File: src/rtl/gf2m_inverse_seq.sv
// GF(2^M) multiplicative inverse z = x^(2^M-2) by iterative square-and-multiply, fixed latency M-1.
// Optional zero-operand flag output enabled by defining GF_INV_ZERO_FLAG_EN.
module gf2m_inverse_seq #(
   parameter int         M    = 6,
   parameter logic [M:0] POLY = 7'b1000011
) (
   input  logic         clk,
   input  logic         resetN,
   input  logic         start,
   input  logic [M-1:0] x,
   output logic         busy,
   output logic         done,
   output logic [M-1:0] z
`ifdef GF_INV_ZERO_FLAG_EN
   ,
   output logic         zero_err
`endif
);

   localparam int CW = $clog2(M + 1);
   typedef logic [2*M-2:0] wide_t;

   typedef enum logic {IDLE, CALC} state_t;

   state_t        state, next_state;
   logic [M-1:0]  acc, sq;
   logic [CW-1:0] cnt;
`ifdef GF_INV_ZERO_FLAG_EN
   logic          zero_pend;
`endif

   // Carry-less product followed by top-down reduction modulo POLY.
   function automatic logic [M-1:0] gf_mul(input logic [M-1:0] a, input logic [M-1:0] b);
      wide_t p;
      p = '0;
      for (int i = 0; i < M; i++)
         if (b[i]) p = p ^ (wide_t'(a) << i);
      for (int i = 2*M-2; i >= M; i--)
         if (p[i]) p = p ^ (wide_t'(POLY) << (i - M));
      return p[M-1:0];
   endfunction

   always_ff @(posedge clk or negedge resetN) begin
      if (!resetN) state <= IDLE;
      else         state <= next_state;
   end

   always_comb begin
      next_state = state;
      busy       = 1'b0;
      case (state)
         IDLE: if (start) next_state = CALC;
         CALC: begin
            busy = 1'b1;
            if (cnt == CW'(1)) next_state = IDLE;
         end
         default: next_state = IDLE;
      endcase
   end

   // acc collects x^2 * x^4 * ... ; the final multiply lands directly in z.
   always_ff @(posedge clk or negedge resetN) begin
      if (!resetN) begin
         acc  <= '0;
         sq   <= '0;
         cnt  <= '0;
         z    <= '0;
         done <= 1'b0;
`ifdef GF_INV_ZERO_FLAG_EN
         zero_pend <= 1'b0;
         zero_err  <= 1'b0;
`endif
      end else begin
         done <= 1'b0;
         case (state)
            IDLE: begin
               if (start) begin
                  sq  <= gf_mul(x, x);
                  acc <= {{(M-1){1'b0}}, 1'b1};
                  cnt <= CW'(M - 1);
`ifdef GF_INV_ZERO_FLAG_EN
                  zero_pend <= (x == '0);
`endif
               end
            end
            CALC: begin
               acc <= gf_mul(acc, sq);
               sq  <= gf_mul(sq, sq);
               cnt <= cnt - CW'(1);
               if (cnt == CW'(1)) begin
                  z    <= gf_mul(acc, sq);
                  done <= 1'b1;
`ifdef GF_INV_ZERO_FLAG_EN
                  zero_err <= zero_pend;
`endif
               end
            end
            default: ;
         endcase
      end
   end

endmodule

File: config.mk
export PLATFORM = asap7
export DESIGN_NAME = gf2m_inverse_seq
export DESIGN_NICKNAME = d
export VERILOG_FILES = /design/src/rtl/gf2m_inverse_seq.sv
export SDC_FILE = /design/constraint.sdc
export NUM_CORES = 1
export LEC_CHECK = 0
export CORE_UTILIZATION = 50
export CORNER = TC
export CTS_CLUSTER_DIAMETER = 15
export DETAILED_ROUTE_END_ITERATION = 8
export DONT_BUFFER_PORTS = 1
export HOLD_SLACK_MARGIN = 3.0
export PLACE_DENSITY = 0.68
export SLEW_MARGIN = 20
export SYNTH_ARGS = -nofsm -noshare
export SYNTH_HDL_FRONTEND = slang
export SYNTH_SLANG_ARGS = --single-unit
File: constraint.sdc
# times in ps, capacitances in fF
create_clock -name clk -period 820 [get_ports clk]
set_input_delay 205 -clock clk [delete_from_list [all_inputs] [get_ports clk]]
set_output_delay 205 -clock clk [all_outputs]
set_load 1 [all_outputs]
; ---- Yosys cells after proc, flatten, opt, wreduce, memory -nomap -nowiden
; Index checks and enable logic that the tools add are counted.
[word_totals]
inputBits = 9
register_bits = 23
[classes]
muxes = 115
bitwise = 41
n_addsub = 1
reduce_logical = 1
eq_ne = 2
[ops]
columns = cell, n
row1 = two-way mux 11 bit, 56
row2 = two-way mux 10 bit, 6
row3 = two-way mux 6 bit, 9
row4 = two-way mux 9 bit, 6
row5 = two-way mux 8 bit, 6
row6 = XOR 11 x 10 -> 11 bit, 4
row7 = XOR 11 bit, 4
row8 = XOR 11 x 7 -> 11 bit, 4
row9 = XOR 11 x 8 -> 11 bit, 4
row10 = XOR 11 x 9 -> 11 bit, 4
row11 = two-way mux 7 bit, 6
row12 = inverter 2 bit, 20
row13 = case mux 6 bit (2 select lines), 2
row14 = two-way mux 5 bit, 4
row15 = two-way mux 4 bit, 4
row16 = two-way mux 3 bit, 5
row17 = two-way mux 2 bit, 4
row18 = case mux 3 bit (2 select lines), 1
row19 = two-way mux 1 bit, 5
row20 = == test 3 x 1 -> 1 bit (second input constant), 1
row21 = subtractor 3 x 1 -> 3 bit (second input constant), 1
row22 = != test 2 bit (second input constant), 1
row23 = case mux 1 bit (2 select lines), 1
row24 = AND reduction 2 bit, 1
row25 = inverter 1 bit, 1

; ---- Longest topological paths before layout
; Gate-level depths: netlist of the first run.
[logic_depth]
word_depth = 43
mapped_depth = 8
depth_no_buf = 7

; ---- Worst setup path before layout of the first run
; Ideal clock, no wire load.
[synth_path]
kind = input port to flip-flop
from = input start
to = register acc[0]
cell_stages = 5
path_slack_ps = 455.3
path_buffers = 1
required_time_ps = 801.2
setup_ps = 18.8
t_arrival_ps = 345.9
path_cell_list = BUFx2 -> INVx1 -> NAND2x1 -> OA21x2 -> OA21x2
[synth_via]
elab_chain_len = 1
[synth_lines]
columns = item, line
row1 = "start, declared", 9  ; input logic start,
row2 = != test 2 bit (no source line), --
row3 = "end signal, assigned", 79  ; acc <= {{(M-1){1'b0}}, 1'b1};
row4 = "end signal, assigned", 87  ; acc <= gf_mul(acc, sq);
row5 = "end, declared", 26  ; logic [M-1:0] acc, sq;
; Every way passes these cells.
; A chain may end at the register's enable or synchronous reset.

; ---- Worst setup path in the final report of the first run
[layout_path]
from = register state
to = output busy
[layout_via]
elab_chain_len = 1
[layout_lines]
columns = item, line
row1 = "start, declared", 25  ; state_t state, next_state;
row2 = "start signal, assigned", 45  ; else state <= next_state;
row3 = two-way mux 1 bit, 51  ; case (state)
row4 = "end, declared", 11  ; output logic busy,
; Every way passes these cells.

==> impl_metrics.json, run 1 <==
{
  "synth.area.top_cells": "DFFASRHQNx1 (32%), XNOR2x2 (11%), XNOR2x1 (9.0%), NOR2x1 (8.1%), XOR2x2 (4.1%)",
  "synth.top_cell.area_share": 0.322,
  "yosysUniqueCellTypes": 28,
  "drt-total-wl_um": 423,
  "grt_use_total": 0.0622,
  "areaGrowthSynthToFinish_pct": 3.87,
  "syn_area_um2": 27.1,
  "cts_setup_buffers": 0,
  "die_h_um": 9.36,
  "cp-end-kind": "primary output",
  "clockBufferDepth": 2,
  "postSynthCellCount": 193,
  "setup_viol_count_final": 0,
  "start_util": 0.530,
  "min_period_ps": 467,
  "numPortBuffers": 0,
  "rows": 26,
  "ys_seq_area_frac": 0.322,
  "path_max_fanout": 21,
  "tightest_slew_ps": 159,
  "skew_ps": 5.38,
  "synth_comb_area_leader": "XOR/XNOR gates",
  "status": "finished, final reports clean",
  "crit_buf_inv": 1,
  "via_count": 1493,
  "synth.avg_cell_area_um2": 0.141,
  "synthSimpleGateAreaFrac": 0.198,
  "first_global_vias": 1470,
  "slowest_delay_ps": 131,
  "coreArea_um2": 51.2,
  "ys_warn_count": 1,
  "fmax_mhz": 2140,
  "grt_first_pass_wirelength_um": 698,
  "layout.nets": 212,
  "worstPathArrival_ps": 262,
  "synth-xor-area-share": 0.244,
  "drive_gt1_frac": 0.287,
  "cts_root_buffer": "BUFx2",
  "gp_congestion": 0.514,
  "cts_tree": "built",
  "viasPerCell": 5.88,
  "clk_pin_slew_ps": 41,
  "htree_levels": 1,
  "cap_violations": 0,
  "crit_type": "flop to primary output",
  "slew_headroom": 0.503,
  "synth-compound-area-share": 0.139,
  "n_fill_cell": 285,
  "wl_per_cell_um": 1.67,
  "rsz0062_at_grt": "no",
  "cts_buffers": 3,
  "period_share": 0.569,
  "drtPass1Iterations": 2,
  "cp-start-kind": "flop",
  "crit_chain": "INVx1",
  "grt.overflow.total": 0,
  "critPathSlowestCell": "DFFASRHQNx1",
  "die_w_um": 9.36,
  "cts.sinks": 23,
  "diodes": 0,
  "synth_area_leader_cell": "DFFASRHQNx1",
  "pin_count": 17,
  "dp_hpwl_um": 320,
  "synth_adder_area_share": 0,
  "grt_max_degree": 24,
  "critPathTopFamily": "flip-flops",
  "final-hold-violation-count": 0,
  "clock_latency_ps": 49,
  "post-route-drc-count": 0,
  "synth_seq_cells": 23,
  "ctsHoldBuffers": 0,
  "drt_iter0_drc": 18,
  "finalMaxSlewViolations": 0,
  "cts_resized": 0,
  "die-area_um2": 87.7,
  "min_path_type": "flop to flop",
  "detail-route-antenna-nets": 0,
  "tns_ps": 0,
  "crit_required_ps": 615
}
-- metal layers --
layer  up-vias  track usage  routed length (um)
M1         570            -                   -
M2         848        0.137                 158
M3          68        0.134                 222
M4           7       0.0202                  36
M5           0      0.00930                   6
M6           0            0                   0
M7           -            0                   0
-- synthesized netlist by cell type (all sizes together) --
library cell,instances
NOR2,27
OAI22,1
OR2,8
XNOR2,33
OAI21,4
AO22,1
OR3,6
BUF,17
AOI22,2
OA21,8
AND2,3
AOI21,2
OR4,1
INV,17
OA211,6
TIEHI,1
NAND2,12
XOR2,7
AO21,11
DFFASRHQN,23
AND3,3
-- through the flow --
stage / util / instances / hold WS, ps / cell area [um^2] / worst slack [ps]
floorplan: - / 215 / 69.0 / 28.1 / 455
global placement: 0.542 / 250 / 71.2 / 27.7 / 417
detailed placement: 0.542 / 250 / 71.8 / 27.7 / 415
CTS: 0.550 / 254 / 69.1 / 28.2 / 353
global route: 0.550 / 254 / 71.2 / 28.2 / 339
finish: 0.550 / 254 / 68.7 / 28.2 / 353
-- cell type report --
class | instances | area [um^2] | area share
multi-input cells | 135 | 15.8 | 0.560
flip-flops and latches | 23 | 8.72 | 0.310
well taps | 52 | 1.52 | 0.0538
tie cells | 23 | 1.01 | 0.0357
inverters | 17 | 0.744 | 0.0264
clock buffers | 4 | 0.423 | 0.0150
-- sequential cells by signal, summed over array words and instances, names as in the netlist --
signal and flops:
acc 6, cnt 3, done 1, sq 6
state 1, z 6
-- cells by family (layout without fill, tap and decap cells) --
| group | Yosys count | after routing |
|---|---|---|
| and+or+nand+nor | 60 | 60 |
| xor gates and xnor gates | 40 | 40 |
| AOI/OAI and AO/OA | 35 | 35 |
| buffers and inverters | 34 | 21 |
| DFF | 23 | 23 |
| other | 1 | 23 |
-- path summary, 6_finish.rpt --
check | startpoint | endpoint | slack [ps] | depth (start not counted)
max in group asynchronous | resetN | acc[1] | 677 | 0
min reg2reg | z[0] | z[0] | 69 | 2
max | state | busy | 353 | 1
max reg2reg | sq[4] | z[0] | 490 | 7
min | z[0] | z[0] | 69 | 2
min in group asynchronous | resetN | state | 125 | 0
-- layout by cell type, fill, tap and decap left out --
cell         count
AND2x2           3
AND3x1           3
AO21x1          10
AO21x2           1
AO22x1           1
AOI21x1          2
AOI22x1          2
BUFx10           1
BUFx2            3
DFFASRHQNx1     23
INVx1           17
NAND2x1         12
NOR2x1          25
NOR2x2           2
OA211x2          6
OA21x2           8
OAI21x1          4
OAI22x1          1
OR2x2            8
OR3x1            6
OR4x1            1
TIEHIx1         23
XNOR2x1         14
XNOR2x2         19
XOR2x2           7
Power of run 1 is left out: the tool's default activity adds up to more than one toggle a clock period on the data nets, which glitch-free logic cannot reach.
==> run 2: changes to the inputs <==
--- a/config.mk
+++ b/config.mk
@@ -11,7 +11,7 @@
 export DETAILED_ROUTE_END_ITERATION = 8
 export DONT_BUFFER_PORTS = 1
 export HOLD_SLACK_MARGIN = 3.0
-export PLACE_DENSITY = 0.68
+export PLACE_DENSITY = 0.7
 export SLEW_MARGIN = 20
 export SYNTH_ARGS = -nofsm -noshare
 export SYNTH_HDL_FRONTEND = slang
==> constraint.sdc (replaced) <==
# times in ps, capacitances in fF
create_clock -name clk -period 375 [get_ports clk]
set_input_delay 93.75 -clock clk [delete_from_list [all_inputs] [get_ports clk]]
set_output_delay 93.75 -clock clk [all_outputs]
set_load 1 [all_outputs]
==> run 2 against run 1 <==
Count of clock-buffer cells in the layout did not move. Critical path type unchanged. Wire length rose by 0.24%. Critical endpoint unchanged. Via count rose by 2.0%. Sequential cell count did not move. Largest cell class unchanged.
==> impl_metrics.json, run 2 (synthesized netlist as in run 1, its figures left out) <==
{
  "coreArea_um2": 51.2,
  "min_period_ps": 321,
  "min_path_type": "input pin to asynchronous set/reset pin",
  "cts_setup_buffers": 0,
  "grt_max_degree": 24,
  "cp-start-kind": "flop",
  "crit_buf_inv": 1,
  "detail-route-antenna-nets": 0,
  "rows": 26,
  "cts_buffers": 3,
  "cap_violations": 0,
  "setup_viol_count_final": 0,
  "crit_type": "flop to primary output",
  "grt.overflow.total": 0,
  "path_max_fanout": 11,
  "clock_latency_ps": 49,
  "fmax_mhz": 3110,
  "viasPerCell": 5.90,
  "diodes": 0,
  "critPathTopFamily": "flip-flops",
  "crit_cells": 1,
  "crit_chain": "INVx1",
  "final_common_cell": "NOR2x1",
  "worstPathArrival_ps": 227,
  "tightest_slew_ps": 111,
  "cts_resized": 0,
  "post-route-drc-count": 0,
  "start_util": 0.530,
  "tns_ps": 0,
  "cts_tree": "built",
  "cts_root_buffer": "BUFx2",
  "grt_use_total": 0.0633,
  "areaGrowthSynthToFinish_pct": 4.68,
  "hold_ws_ps": 13.0,
  "clk_pin_slew_ps": 40,
  "rsz0062_at_grt": "no",
  "gp_congestion": 0.540,
  "via_count": 1523,
  "period_share": 0.857,
  "numPortBuffers": 0,
  "finalMaxSlewViolations": 0,
  "wl_per_cell_um": 1.64,
  "dp_hpwl_um": 332,
  "critPathSlowestCell": "DFFASRHQNx1",
  "status": "finished, final reports clean",
  "die_h_um": 9.36,
  "slew_headroom": 0.654,
  "reg_top3": "acc (6), sq (6), z (6)",
  "drt_iter0_drc": 22,
  "layout_common_cells": "NOR2x1 (25), DFFASRHQNx1 (23), TIEHIx1 (23)",
  "layout.nets": 216,
  "grt_first_pass_wirelength_um": 715,
  "skew_ps": 5.51,
  "slowest_delay_ps": 105,
  "cp-end-kind": "primary output",
  "pin_count": 17,
  "drt-total-wl_um": 424,
  "ctsHoldBuffers": 0,
  "cts.sinks": 23,
  "die-area_um2": 87.7,
  "clockBufferDepth": 2,
  "drtPass1Iterations": 4,
  "htree_levels": 1,
  "drive_gt1_frac": 0.301,
  "die_w_um": 9.36,
  "first_global_vias": 1489,
  "final-hold-violation-count": 0,
  "crit_required_ps": 281,
  "worstRegToRegCells": 7
}
## run 2: cell count changes in the layout (fill, tap and decap cells not counted)
| cell | delta |
|---|---|
| BUFx3 | +4 |
| BUFx10 | -1 |
| BUFx2 | +1 |
## run 2: layout make-up
cell class              count  area (um^2)
fillers                   282         22.8
flip-flops and latches     23         8.72
repair buffers              4        0.350
tie cells                  23         1.01
clock buffers               4        0.292
inverters                  17        0.744
well taps                  52         1.52
multi-input cells         135         15.8
## run 2: final timing paths
kind / start / end / slack (ps)
hold reg to reg: z[5] / z[5] / 68
hold / removal: resetN / cnt[1] / 13
setup / recovery: state / busy / 54
max in group asynchronous: resetN / sq[0] / 345
min in group clk: x[5] / sq[5] / 43
setup reg to reg: sq[5] / z[2] / 63
## run 2: per-stage QoR
| step | setup slack (ps) | area, um^2 | util | instances |
|---|---|---|---|---|
| 3_5_place_dp | 70.5 | 28.1 | 0.549 | 254 |
| 4_1_cts | 53.3 | 28.4 | 0.555 | 258 |
| 3_3_place_gp | 74.7 | 28.1 | 0.549 | 254 |
| 5_1_grt | 45.3 | 28.4 | 0.555 | 258 |
| 6_report | 53.8 | 28.4 | 0.555 | 258 |
| 2_1_floorplan | 104 | 28.1 | - | 215 |
## run 2: layer usage
layer / wire length [um] / vias to the layer above / global-route usage
M4: 39 / 8 / 0.0220
M1: - / 578 / -
M2: 154 / 855 / 0.139
M3: 224 / 82 / 0.138
M5: 6 / 0 / 0.00538
M7: 0 / - / 0
M6: 0 / 0 / 0
Power of run 2 is left out for the same reason.
==> run 3: changes to the inputs <==
==> constraint.sdc (replaced) <==
# times in ps, capacitances in fF
create_clock -name clk -period 260 [get_ports clk]
set_input_delay 65 -clock clk [delete_from_list [all_inputs] [get_ports clk]]
set_output_delay 65 -clock clk [all_outputs]
set_load 1 [all_outputs]
==> run 3 against run 2 <==
The run now ends with negative setup slack unresolved. Critical path type is now flop to flop. Register-to-register slack worse by 87 ps. Largest cell class unchanged. Critical path depth increased by 6. First-iteration DRC count fell by 32%. Core utilization rose by 7.7 points. Hold slack better by 1.1 ps. Wire length is 4.7% higher. Setup slack worse by 78 ps. Via count grew 11%. Clock skew shrank 1.1 ps. Die area unchanged. Non-clock buffer count up 37. Sequential cell count unchanged.
==> impl_metrics.json, run 3 (synthesized netlist as in run 1, its figures left out) <==
{
  "cp-end-kind": "flop",
  "status": "complete, but fails checks",
  "numPortBuffers": 0,
  "min_path_type": "input pin to flop",
  "cp-start-kind": "flop",
  "clk_pin_slew_ps": 40,
  "fmax_mhz": 3520,
  "n_fill_cell": 273,
  "htree_levels": 1,
  "layout_common_cells": "BUFx3 (30), NOR2x1 (24), DFFASRHQNx1 (23), TIEHIx1 (23), XNOR2x2 (19)",
  "grt_max_degree": 24,
  "violations": "negative setup slack",
  "skew_ps": 4.41,
  "cap_violations": 0,
  "final_util": 0.632,
  "setup_slack_ps": -23.9,
  "min_period_ps": 284,
  "cts_root_buffer": "BUFx2",
  "coreArea_um2": 51.2,
  "path_max_fanout": 5,
  "cts.sinks": 23,
  "viasPerCell": 5.75,
  "setup_viol_count_final": 12,
  "reg2reg_from": "sq[4]",
  "reg_top3": "acc (6), sq (6), z (6)",
  "pin_count": 17,
  "wl_per_cell_um": 1.51,
  "drt_iter0_drc": 15,
  "crit_top_cell": "XNOR2x2",
  "final-hold-violation-count": 0,
  "slew_headroom": 0.683,
  "diodes": 0,
  "grt_first_pass_wirelength_um": 746,
  "critPathCapture": "z[2]",
  "drtPass1Iterations": 2,
  "rows": 26,
  "worstPathArrival_ps": 318,
  "slowest_delay_ps": 87,
  "first_global_vias": 1633,
  "tightest_slew_ps": 101,
  "die_w_um": 9.36,
  "worstRegToRegCells": 7,
  "r2r_slack_ps": -24,
  "drt-total-wl_um": 444,
  "via_count": 1696,
  "die-area_um2": 87.7,
  "gp_congestion": 0.524,
  "detail-route-antenna-nets": 0,
  "areaGrowthSynthToFinish_pct": 19.2,
  "start_util": 0.530,
  "drive_gt1_frac": 0.416,
  "grt_use_total": 0.0673,
  "setup.worst_path.start": "sq[4]",
  "dp_hpwl_um": 344,
  "crit_chain": "BUFx3, NOR2x1, XNOR2x2, XNOR2x2, XNOR2x1, NAND2x1, OA21x2",
  "rsz0062_at_grt": "yes",
  "clockBufferDepth": 2,
  "crit_type": "flop to flop",
  "period_share": 1.09,
  "die_h_um": 9.36,
  "tns_ps": -150,
  "critPathSlowestCell": "DFFASRHQNx1",
  "cts_buffers": 3,
  "hold_ws_ps": 14.1,
  "timing.rr.end": "z[2]",
  "clock_latency_ps": 49,
  "grt.overflow.total": 0,
  "finalMaxSlewViolations": 0,
  "crit_required_ps": 294,
  "cts_tree": "built",
  "post-route-drc-count": 0,
  "layout.nets": 253,
  "final_common_cell": "BUFx3"
}
[run 3: changes by cell type in the layout (fill, tap and decap cells not counted), sizes merged]
cell | before | now
BUF | 8 | 45
[run 3: how the worst min path moves through the flow]
stage          depth (start not counted)    from     end  slack (ps)
2_1_floorplan                          0  resetN  acc[0]          44
3_3_place_gp                           0  resetN  acc[4]          45
6_report                               1    x[5]   sq[5]          14
4_1_cts                                1    x[5]   sq[5]          13
3_5_place_dp                           0  resetN  acc[4]          45
5_1_grt                                1    x[5]   sq[5]          11
[run 3: routing by layer]
metal  wire length (um)  GRT usage  vias up  share of wire
M1                    -          -      654              -
M5                    8     0.0122        0          0.018
M2                  164      0.148      950           0.37
M3                  231      0.143       82           0.52
M6                    0          0        0              0
M4                   40     0.0225       10          0.090
M7                    0          0        -              0
[run 3: critical path: cells and delay by family (launching register included)]
family / cells / cell delay, ps
simple gates: 2 / 27
buf+inv: 1 / 36
compound gates: 1 / 22
flops: 1 / 87
xor+xnor: 3 / 96
[run 3: timing repair]
item,4_1_cts,5_1_grt
pin swaps,4,7
setup buffers,9,3
setup endpoints to repair,13,13
hold buffers,1,0
cloned,0,0
hold endpoints to repair,23,0
resized for setup,2,4
[run 3: area by class of cell]
class / instances / area, um^2 / area share
Sequential cell: 23 / 8.72 / 0.270
Clock buffer: 4 / 0.423 / 0.0131
Multi-Input combinational cell: 135 / 15.8 / 0.489
Timing Repair Buffer: 41 / 4.10 / 0.127
Tap cell: 52 / 1.52 / 0.0469
Tie cell: 23 / 1.01 / 0.0311
Inverter: 17 / 0.758 / 0.0234
[run 3: through the flow]
step           setup WS [ps]  instance area [um^2]  cells
3_3_place_gp           -13.9                  30.4    278
6_report               -23.9                  32.3    295
4_1_cts                -22.5                  31.9    292
5_1_grt                -27.9                  32.3    295
2_1_floorplan          -9.63                  28.1    215
3_5_place_dp           -18.3                  30.4    278
Power of run 3 is left out for the same reason.
